==> src/rtl/qed_dup_buffer_if.sv <==
// qed_dup_buffer_if
//   Bundles the fetch-side control/instruction signals and the core-side
//   outputs of qed_dup_buffer.
//   master : fetch/rewrite logic (drives ena, exec_dup, stall, instructions)
//   slave  : qed_dup_buffer (drives qed_ifu_instruction, qed_vld_out, status)
interface qed_dup_buffer_if #(
    parameter int ADDR_W = 4
);
    logic              ena;
    logic              exec_dup;
    logic              stall;
    logic [31:0]       ifu_qed_instruction;
    logic [31:0]       qed_dup_instruction;
    logic              is_supported;
    logic [31:0]       qed_ifu_instruction;
    logic              qed_vld_out;
    logic [ADDR_W:0]   count;
    logic              full;
    logic              empty;
    logic              overflow;

    modport master (
        output ena, exec_dup, stall, ifu_qed_instruction, qed_dup_instruction, is_supported,
        input  qed_ifu_instruction, qed_vld_out, count, full, empty, overflow
    );

    modport slave (
        input  ena, exec_dup, stall, ifu_qed_instruction, qed_dup_instruction, is_supported,
        output qed_ifu_instruction, qed_vld_out, count, full, empty, overflow
    );
endinterface

==> src/rtl/qed_dup_buffer.sv <==
// qed_dup_buffer
//   Duplicate-instruction queue for the SQED fetch path. In original mode the
//   fetched instruction is forwarded and its register-remapped duplicate is
//   queued (unsupported instructions become a NOP). In duplicate mode the
//   queued duplicates are replayed in program order.
// Ports:
//   clk   : clock, rising edge
//   reset : asynchronous, active-high
//   bus   : qed_dup_buffer_if.slave
//           in : ena, exec_dup, stall, ifu_qed_instruction,
//                qed_dup_instruction, is_supported
//           out: qed_ifu_instruction (registered), qed_vld_out, count,
//                full, empty, overflow (sticky)
module qed_dup_buffer #(
    parameter int DEPTH  = 16,
    parameter int ADDR_W = 4
) (
    input  logic              clk,
    input  logic              reset,
    qed_dup_buffer_if.slave   bus
);
    localparam logic [31:0]     NOP     = 32'h0000_0013;
    localparam logic [ADDR_W:0] DEPTH_C = (ADDR_W + 1)'(DEPTH);

    logic [31:0]       mem_q [DEPTH];
    logic [ADDR_W-1:0] head_q, head_d;
    logic [ADDR_W-1:0] tail_q, tail_d;
    logic [ADDR_W:0]   count_q, count_d;
    logic [31:0]       instr_q, instr_d;
    logic              vld_q, vld_d;
    logic              ovf_q, ovf_d;
    logic              push;
    logic              full_w, empty_w;

    // Occupancy is kept separately from the pointers so that head == tail
    // is never ambiguous between full and empty.
    assign full_w  = (count_q == DEPTH_C);
    assign empty_w = (count_q == '0);

    always_comb begin
        head_d  = head_q;
        tail_d  = tail_q;
        count_d = count_q;
        instr_d = instr_q;
        vld_d   = vld_q;
        ovf_d   = ovf_q;
        push    = 1'b0;
        if (!bus.stall) begin
            if (!bus.ena) begin
                // Pass-through also flushes the queue.
                instr_d = bus.ifu_qed_instruction;
                vld_d   = 1'b1;
                head_d  = '0;
                tail_d  = '0;
                count_d = '0;
            end else if (!bus.exec_dup) begin
                if (!bus.is_supported) begin
                    instr_d = NOP;
                    vld_d   = 1'b1;
                end else if (full_w) begin
                    // Cannot record the duplicate: drop the original too and
                    // flag the loss.
                    instr_d = NOP;
                    vld_d   = 1'b0;
                    ovf_d   = 1'b1;
                end else begin
                    instr_d = bus.ifu_qed_instruction;
                    vld_d   = 1'b1;
                    push    = 1'b1;
                    tail_d  = tail_q + ADDR_W'(1);
                    count_d = count_q + (ADDR_W + 1)'(1);
                end
            end else begin
                if (empty_w) begin
                    instr_d = NOP;
                    vld_d   = 1'b0;
                end else begin
                    instr_d = mem_q[head_q];
                    vld_d   = 1'b1;
                    head_d  = head_q + ADDR_W'(1);
                    count_d = count_q - (ADDR_W + 1)'(1);
                end
            end
        end
    end

    // Storage carries no reset; stale entries are unreachable once count is 0.
    always_ff @(posedge clk) begin
        if (push) mem_q[tail_q] <= bus.qed_dup_instruction;
    end

    always_ff @(posedge clk or posedge reset) begin
        if (reset) begin
            head_q  <= '0;
            tail_q  <= '0;
            count_q <= '0;
            instr_q <= NOP;
            vld_q   <= 1'b0;
            ovf_q   <= 1'b0;
        end else begin
            head_q  <= head_d;
            tail_q  <= tail_d;
            count_q <= count_d;
            instr_q <= instr_d;
            vld_q   <= vld_d;
            ovf_q   <= ovf_d;
        end
    end

    assign bus.qed_ifu_instruction = instr_q;
    assign bus.qed_vld_out         = vld_q;
    assign bus.count               = count_q;
    assign bus.full                = full_w;
    assign bus.empty               = empty_w;
    assign bus.overflow            = ovf_q;
endmodule
==> src/flat_wrapper.sv <==
// flat-port wrapper written by rule: the top's interface ports become plain ports
module qed_dup_buffer_flat 
#(
    parameter int DEPTH  = 16,
    parameter int ADDR_W = 4
)
  (clk, reset, bus_ena, bus_exec_dup, bus_stall, bus_ifu_qed_instruction, bus_qed_dup_instruction, bus_is_supported, bus_qed_ifu_instruction, bus_qed_vld_out, bus_count, bus_full, bus_empty, bus_overflow);
  qed_dup_buffer_if #(.ADDR_W(ADDR_W)) bus_i ();
  input  logic clk;
  input  logic reset;
  input wire logic [$bits(bus_i.ena)-1:0] bus_ena;
  input wire logic [$bits(bus_i.exec_dup)-1:0] bus_exec_dup;
  input wire logic [$bits(bus_i.stall)-1:0] bus_stall;
  input wire logic [$bits(bus_i.ifu_qed_instruction)-1:0] bus_ifu_qed_instruction;
  input wire logic [$bits(bus_i.qed_dup_instruction)-1:0] bus_qed_dup_instruction;
  input wire logic [$bits(bus_i.is_supported)-1:0] bus_is_supported;
  output wire logic [$bits(bus_i.qed_ifu_instruction)-1:0] bus_qed_ifu_instruction;
  output wire logic [$bits(bus_i.qed_vld_out)-1:0] bus_qed_vld_out;
  output wire logic [$bits(bus_i.count)-1:0] bus_count;
  output wire logic [$bits(bus_i.full)-1:0] bus_full;
  output wire logic [$bits(bus_i.empty)-1:0] bus_empty;
  output wire logic [$bits(bus_i.overflow)-1:0] bus_overflow;
  assign bus_i.ena = bus_ena;
  assign bus_i.exec_dup = bus_exec_dup;
  assign bus_i.stall = bus_stall;
  assign bus_i.ifu_qed_instruction = bus_ifu_qed_instruction;
  assign bus_i.qed_dup_instruction = bus_qed_dup_instruction;
  assign bus_i.is_supported = bus_is_supported;
  assign bus_qed_ifu_instruction = bus_i.qed_ifu_instruction;
  assign bus_qed_vld_out = bus_i.qed_vld_out;
  assign bus_count = bus_i.count;
  assign bus_full = bus_i.full;
  assign bus_empty = bus_i.empty;
  assign bus_overflow = bus_i.overflow;
  qed_dup_buffer #(.DEPTH(DEPTH), .ADDR_W(ADDR_W)) u_core (.clk(clk), .reset(reset), .bus(bus_i));
endmodule
==> config.mk <==
export PLATFORM = ihp-sg13g2
export DESIGN_NAME = qed_dup_buffer_flat
export DESIGN_NICKNAME = d
export VERILOG_FILES = /design/src/rtl/qed_dup_buffer_if.sv /design/src/rtl/qed_dup_buffer.sv /design/src/flat_wrapper.sv
export SDC_FILE = /design/constraint.sdc
export NUM_CORES = 1
export LEC_CHECK = 0
export BUFFER_PORTS_ARGS = -buffer_cell sg13g2_buf_2
export CORE_AREA = 20 20 363 366
export CTS_CLUSTER_DIAMETER = 30
export DETAILED_ROUTE_END_ITERATION = 8
export DIE_AREA = 0 0 383 386
export GPL_TIMING_DRIVEN = 0
export PLACE_DENSITY = 0.61
export SLEW_MARGIN = 20
export SYNTH_ARGS = -nofsm -noshare
export SYNTH_HDL_FRONTEND = slang
export SYNTH_SLANG_ARGS = --single-unit
export TNS_END_PERCENT = 1
==> constraint.sdc <==
create_clock -name clk -period 1.3 [get_ports clk]
set_input_delay 0.065 -clock clk [delete_from_list [all_inputs] [get_ports clk]]
set_output_delay 0.065 -clock clk [all_outputs]
set_load 0.01 [all_outputs]
==> flow_summary.toml, run 1 <==
[run_status]
status = "finished with violations"
violations = "max-fanout violations, negative setup slack"

[placed_design]
io_buffer_count = 75
post-place-ws_ns = -0.858
place_hpwl_mm = 81.4
dpl_cell_area_sq_um = 53100
gp_congestion = 0.500

[layout]
ff_latch_area_sq_um = 27400
antennaDiodeCount = 0
area_growth_pct = 43.9
nets = 2793
stdcell_area_sq_um = 68600
multi_input_area_sq_um = 17400
layout-drive-gt1-share_pct = 20.9
fill_cells = 5331

[timing]
skew_ns = 0.0138
min_period_over_period_pct = 117
period_needed_ns = 1.52
worstMarginPinSlew_ns = 0.394
hold_slack_ns = 0.0704
fmax_mhz = 659
fin_ws_ns = -0.216
drv_fanout = 1
rsz0062_at_grt = "true"
finalHoldViolCount = 0
slew_headroom_pct = 84.3
setup_viol = 442
final_max_slew_viol_count = 0

[floorplanning]
die_w_um = 383
taps = 0
pin_count = 111
core_area_sq_um = 117000
initial_core_util_pct = 40.9
rows = 90
dieArea_sq_um = 148000
die_h_um = 386

[drt]
post_drt_wl_per_cell_um = 39.1
viasPerCell = 5.86
wirelength_mm = 111
dr.pass1.iters = 4
ant_nets = 0
vias = 16600
drt_iter0_markers = 611
drc = 0

[synth]
ys_ff_latch = 559
netlist_area_sq_um = 47700
synth.distinct_cells = 34
post_synth.cell_area_avg_sq_um = 28.1
synthCells = 1697
ys.flop_type = "dfrbpq_1"
yosysSeqAreaShare_pct = 57.4
yosys_warnings = 1

[clock_network]
htree_num_levels = 5
cts_buffers = 215
cts_tree = "built"
cts-root-buf = "buf_16"
cts.sink_count = 559
clk_path_buf_depth = 4
cts.clk_slew.worst_paths_ns = 0.02
clk_latency_ns = 0.40

[setup_path]
rr_startpoint = "u_core.bus.count[1]$_DFFE_PP0P_"
path_class = "register to register"
cp-end-kind = "register"
crit_fanout = 6
setup.worst_path.start = "u_core.bus.count[1]$_DFFE_PP0P_"
r2r_slack_ns = -0.22
worst_ep_arrival_time_ns = 1.79
start_kind = "register"
worstPathRequired_ns = 1.57

[power]
p_leak_uw = 3.74
power_density_nw_per_um2 = 1010
ir_drop_mv = 29.0
p_total_uw = 69100

[global_route]
grtUsageTotal_pct = 9.69
grt_pass1_vias = 18100
overflow = 0
grt_max_degree = 17
grt_pass1_wl_mm = 158
antenna_found_initial = 0

[worst_hold_path]
hp-start = "bus_stall"
hold_path_class = "input pin to register"

[flow_run]
drv_cap = 0
## repair_timing
action | CTS | global route
endpoints found under the setup margin | 520 | 545
hold buffers | 66 | 1
pin swaps | 22 | 22
gates resized for setup | 346 | 37
setup buffers | 16 | 5
endpoints found under the hold margin | 252 | 1
## layout by cell type (no fill, tap or decap), types with 2 or more instances in the layout
cell type / instances
nor2_1: 10
buf_16: 309
nand2_1: 38
and2_1: 4
buf_1: 148
nor3_2: 5
mux2_1: 573
nor2b_1: 9
mux4_1: 128
dfrbpq_2: 4
a21o_1: 8
inv_4: 2
a22oi_1: 67
buf_4: 26
a21oi_1: 9
dlygate4sd3_1: 67
inv_1: 68
o21ai_1: 12
nand2_2: 6
xor2_1: 2
dfrbpq_1: 555
nand3_1: 9
inv_2: 44
nand4_1: 3
buf_8: 78
tiehi: 512
a221oi_1: 2
or2_1: 4
and3_1: 4
nand2b_1: 8
nor3_1: 5
nand2b_2: 3
buf_2: 112
## kinds of logic after synthesis
kind of cell    share of synthesized area [%]
xor+xnor                               0.0913
other cells                            0.0152
flops                                    57.4
buf+inv                                  6.24
compound gates                           2.20
simple gates                             2.04
mux                                      32.0
## worst max-delay path: stages (launching register included)
cell and delay (ns):
dfrbpq_2 0.21, or4_1 0.23, o21ai_1 0.16, buf_2 0.16
nor3_2 0.06, buf_8 0.11, buf_16 0.08, buf_16 0.08
a22oi_1 0.22, nand2_1 0.09
## final cells by class
class | count | share of cell area [%]
timing repair buffer | 302 | 7.84
clock buffer | 238 | 15.2
inverter | 19 | 0.156
tie | 512 | 5.41
multi-input combinational | 914 | 25.4
buffer | 200 | 5.26
sequential | 559 | 39.9
clock inverter | 95 | 0.880
## report_power, final
group          total [uW]  switching (uW)  internal (uW)
logic                7810            2970           4840
clock network       34600            8730          25900
registers           26700             702          26000
total               69100           12400          56700
## registers in the layout, indices dropped and copies added (netlist names)
name,count
u_core.mem_q,512
u_core.bus.qed_ifu_instruction,32
u_core.bus.count,5
u_core.head_q,4
u_core.tail_q,4
u_core.bus.overflow,1
u_core.bus.qed_vld_out,1
## synth_stat cells (all sizes together), types with 9 or more instances
master | count | area share (%)
nor2 | 11 | 0.17
a21oi | 9 | 0.17
a22oi | 67 | 1.5
nor2b | 9 | 0.17
mux4 | 128 | 10
nand2 | 44 | 0.67
o21ai | 12 | 0.23
inv | 19 | 0.22
mux2 | 573 | 22
nor3 | 10 | 0.21
nand2b | 11 | 0.22
nand3 | 9 | 0.17
buf | 204 | 6.0
dfrbpq | 559 | 57
## metal layers
layer	wire length, um	share of wire (%)	vias up	track usage (%)
Metal4	2200	2.0	5	0.307
Metal1	-	-	8545	-
Metal3	50100	45	236	16.1
Metal2	58600	53	7861	23.1
Metal5	14	0.013	-	0
## final timing paths
check,cells past startpoint,endpoint
max,9,u_core.bus.qed_ifu_instruction[10]$_DFFE_PP0N_
min in group asynchronous,4,u_core.bus.qed_ifu_instruction[19]$_DFFE_PP0N_
min,5,u_core.tail_q[1]$_DFFE_PP0P_
min reg2reg,2,u_core.bus.qed_vld_out$_DFFE_PP0N_
max reg2reg,9,u_core.bus.qed_ifu_instruction[10]$_DFFE_PP0N_
max in group asynchronous,5,u_core.bus.qed_ifu_instruction[4]$_DFFE_PP1N_
## through the flow
stage / cells / utilization, % / TNS [ns]
5_1_grt: 2839 / 58.9 / -69.96
3_3_place_gp: 2283 / 44.7 / -93.70
4_1_cts: 2836 / 58.5 / -45.47
3_5_place_dp: 2422 / 45.5 / -220.17
6_report: 2839 / 58.9 / -35.79
2_1_floorplan: 2208 / - / 0
Power figures use the tool's default switching activity.
==> run 2, diff against run 1 <==
--- a/config.mk
+++ b/config.mk
@@ -6,12 +6,12 @@
 export NUM_CORES = 1
 export LEC_CHECK = 0
 export BUFFER_PORTS_ARGS = -buffer_cell sg13g2_buf_2
-export CORE_AREA = 20 20 363 366
+export CORE_AREA = 20 20 458 461
 export CTS_CLUSTER_DIAMETER = 30
 export DETAILED_ROUTE_END_ITERATION = 8
-export DIE_AREA = 0 0 383 386
+export DIE_AREA = 0 0 478 481
 export GPL_TIMING_DRIVEN = 0
-export PLACE_DENSITY = 0.61
+export PLACE_DENSITY = 0.41
 export SLEW_MARGIN = 20
 export SYNTH_ARGS = -nofsm -noshare
 export SYNTH_HDL_FRONTEND = slang
==> flow_summary.toml, run 2 (synthesis results as in run 1) <==
[worst_hold_path]
hp-start = "bus_stall"
holdPathEnd = "u_core.bus.count[3]$_DFFE_PP0P_"
hold_path_class = "input pin to register"
min_path_cells = 4

[layout]
stdcell_count = 2897
layout-drive-gt1-share_pct = 21.2
final_cell_mix = "mux2_1, dfrbpq_1, tiehi"
largest_reg_flops = 512
area_growth_pct = 47.7
antennaDiodeCount = 0
nets = 2838
regMostFlops = "u_core.mem_q"
fill_cells = 11300
final_common_cell = "mux2_1"

[timing]
min_period_over_period_pct = 129
rsz0062_at_grt = "true"
fmax_mhz = 596
worstMarginPinSlew_ns = 0.514
fin_ws_ns = -0.379
setup_viol = 497
skew_ns = 0.0166
finalHoldViolCount = 0
drv_fanout = 1
slew_headroom_pct = 79.5
tns_ns = -46.04
final_max_slew_viol_count = 0
period_needed_ns = 1.68

[floorplanning]
die_w_um = 478
taps = 0
rows = 115
die_h_um = 481
dieArea_sq_um = 230000
core_area_sq_um = 190000
pin_count = 111
initial_core_util_pct = 25.1

[setup_path]
slowest_delay_ns = 0.32
path_class = "register to register"
rr_startpoint = "u_core.bus.count[0]$_DFFE_PP0P_"
worst_ep_arrival_time_ns = 1.96
crit_fanout = 6
crit_top_cell = "buf_8"
worst-r2r-cell-count = 9
path_cells = "buf_8 > or4_1 > o21ai_1 > buf_2 > nor3_2 > buf_8 > buf_1 > a22oi_1 > nand2_1"
r2r-end = "u_core.bus.qed_ifu_instruction[0]$_DFFE_PP1N_"
r2r_slack_ns = -0.38
cp-end-kind = "register"
cp_slowest_cell = "a22oi_1"
start_kind = "register"
worstPathRequired_ns = 1.58

[clock_network]
clk_path_buf_depth = 4
cts_tree = "built"
cts.sink_count = 559
cts.clk_slew.worst_paths_ns = 0.02
clk_latency_ns = 0.42
cts_buffers = 251
htree_num_levels = 5
cts-root-buf = "buf_16"

[placed_design]
io_buffer_count = 75
post-place-ws_ns = -0.968
gp_congestion = 0.482
place_hpwl_mm = 94.5
dp.cells = 2422

[drt]
viasPerCell = 5.60
drc = 0
ant_nets = 0
dr.pass1.iters = 4
vias = 16200
drt_iter0_markers = 560
post_drt_wl_per_cell_um = 43.2
wl_metal2_mm = 64.1
metal3_length_mm = 59.6
wirelength_mm = 125
wl_metal4_mm = 1.45

[run_status]
status = "finished with violations"
violations = "max-fanout violations, negative setup slack"

[power]
p_seq_share_pct = 36.0
internal_power_uw = 60800
p_sw_uw = 13200
ir_drop_mv = 16.3
p_total_uw = 74000
comb_power_share_pct = 10.6
p_leak_uw = 8.20
pwr-share-clk_pct = 53.3
p_sw_share_pct = 17.8
power_density_nw_per_um2 = 1050

[global_route]
grt_pass1_vias = 18300
antenna_found_initial = 2
grt_pass1_wl_mm = 172
grtUsageTotal_pct = 7.03
overflow = 0
grt_max_degree = 17

[flow_run]
drv_cap = 0
[run 2: cell count changes in the layout (fill, tap and decap cells not counted), sizes merged]
cell         delta
buf            +42
dlygate4sd3     +2
inv            +14
[run 2: final cells by class]
cell class | instances | area, sq um | area share (%)
Sequential cell | 559 | 27400 | 38.9
Multi-Input combinational cell | 914 | 17400 | 24.7
Clock buffer | 273 | 12100 | 17.2
Timing Repair Buffer | 312 | 5430 | 7.71
Tie cell | 512 | 3720 | 5.27
Buffer | 199 | 3640 | 5.16
Clock inverter | 109 | 642 | 0.912
Inverter | 19 | 107 | 0.152
[run 2: worst max-delay path: cells and delay by family (launching register included)]
| family | cells | cell delay [ns] |
|---|---|---|
| flops | 1 | 0.18 |
| simple gates | 3 | 0.37 |
| compound gates | 2 | 0.52 |
| buf+inv | 4 | 0.48 |
[run 2: timing repair]
action / in CTS / in global routing
hold endpoints to repair: 259 / 0
endpoints found under the setup margin: 550 / 550
hold buffers: 69 / 0
resized for setup: 280 / 103
setup buffers: 17 / 13
pin swaps: 24 / 17
[run 2: metrics by stage]
stage	instance area (sq um)	hold WS (ns)	util, %
finish	70400	0.141	37.0
global route	70400	0.0356	37.0
CTS	68700	0.00845	36.1
detailed placement	53100	0.259	27.9
global placement	52100	0.256	27.4
floorplan	51400	0.188	-
[run 2: power groups by stage]
stage | Clock, uW | Sequential (uW) | Combinational [uW]
after global routing | 40700 | 26800 | 8520
after global placement | 0 | 26700 | 7160
final | 39500 | 26700 | 7880
after CTS | 39700 | 26700 | 7880
after floorplan | 0 | 26600 | 5410
after detailed placement | 0 | 26800 | 7410
[run 2: layer usage]
layer   part of all wire (%)  global-route usage (%)
Metal3                    48                    12.4
Metal2                    51                    16.0
Metal4                   1.2                  0.0109
Metal5                 0.020                       0
[run 2: worst max-delay path by stage]
| stage | slack, ns | startpoint | to |
|---|---|---|---|
| after floorplan | 0.005 | u_core.bus.count[0]$_DFFE_PP0P_ | u_core.mem_q[12][10]$_DFFE_PP_ |
| after global placement | -0.86 | reset | u_core.bus.qed_ifu_instruction[13]$_DFFE_PP0N_ |
| after detailed placement | -0.97 | u_core.head_q[2]$_DFFE_PP0P_ | u_core.bus.qed_ifu_instruction[12]$_DFFE_PP0N_ |
| after CTS | -0.35 | u_core.bus.count[2]$_DFFE_PP0P_ | u_core.bus.qed_ifu_instruction[12]$_DFFE_PP0N_ |
| after global routing | -0.46 | u_core.bus.count[0]$_DFFE_PP0P_ | u_core.bus.qed_ifu_instruction[0]$_DFFE_PP1N_ |
| final | -0.38 | u_core.bus.count[0]$_DFFE_PP0P_ | u_core.bus.qed_ifu_instruction[0]$_DFFE_PP1N_ |
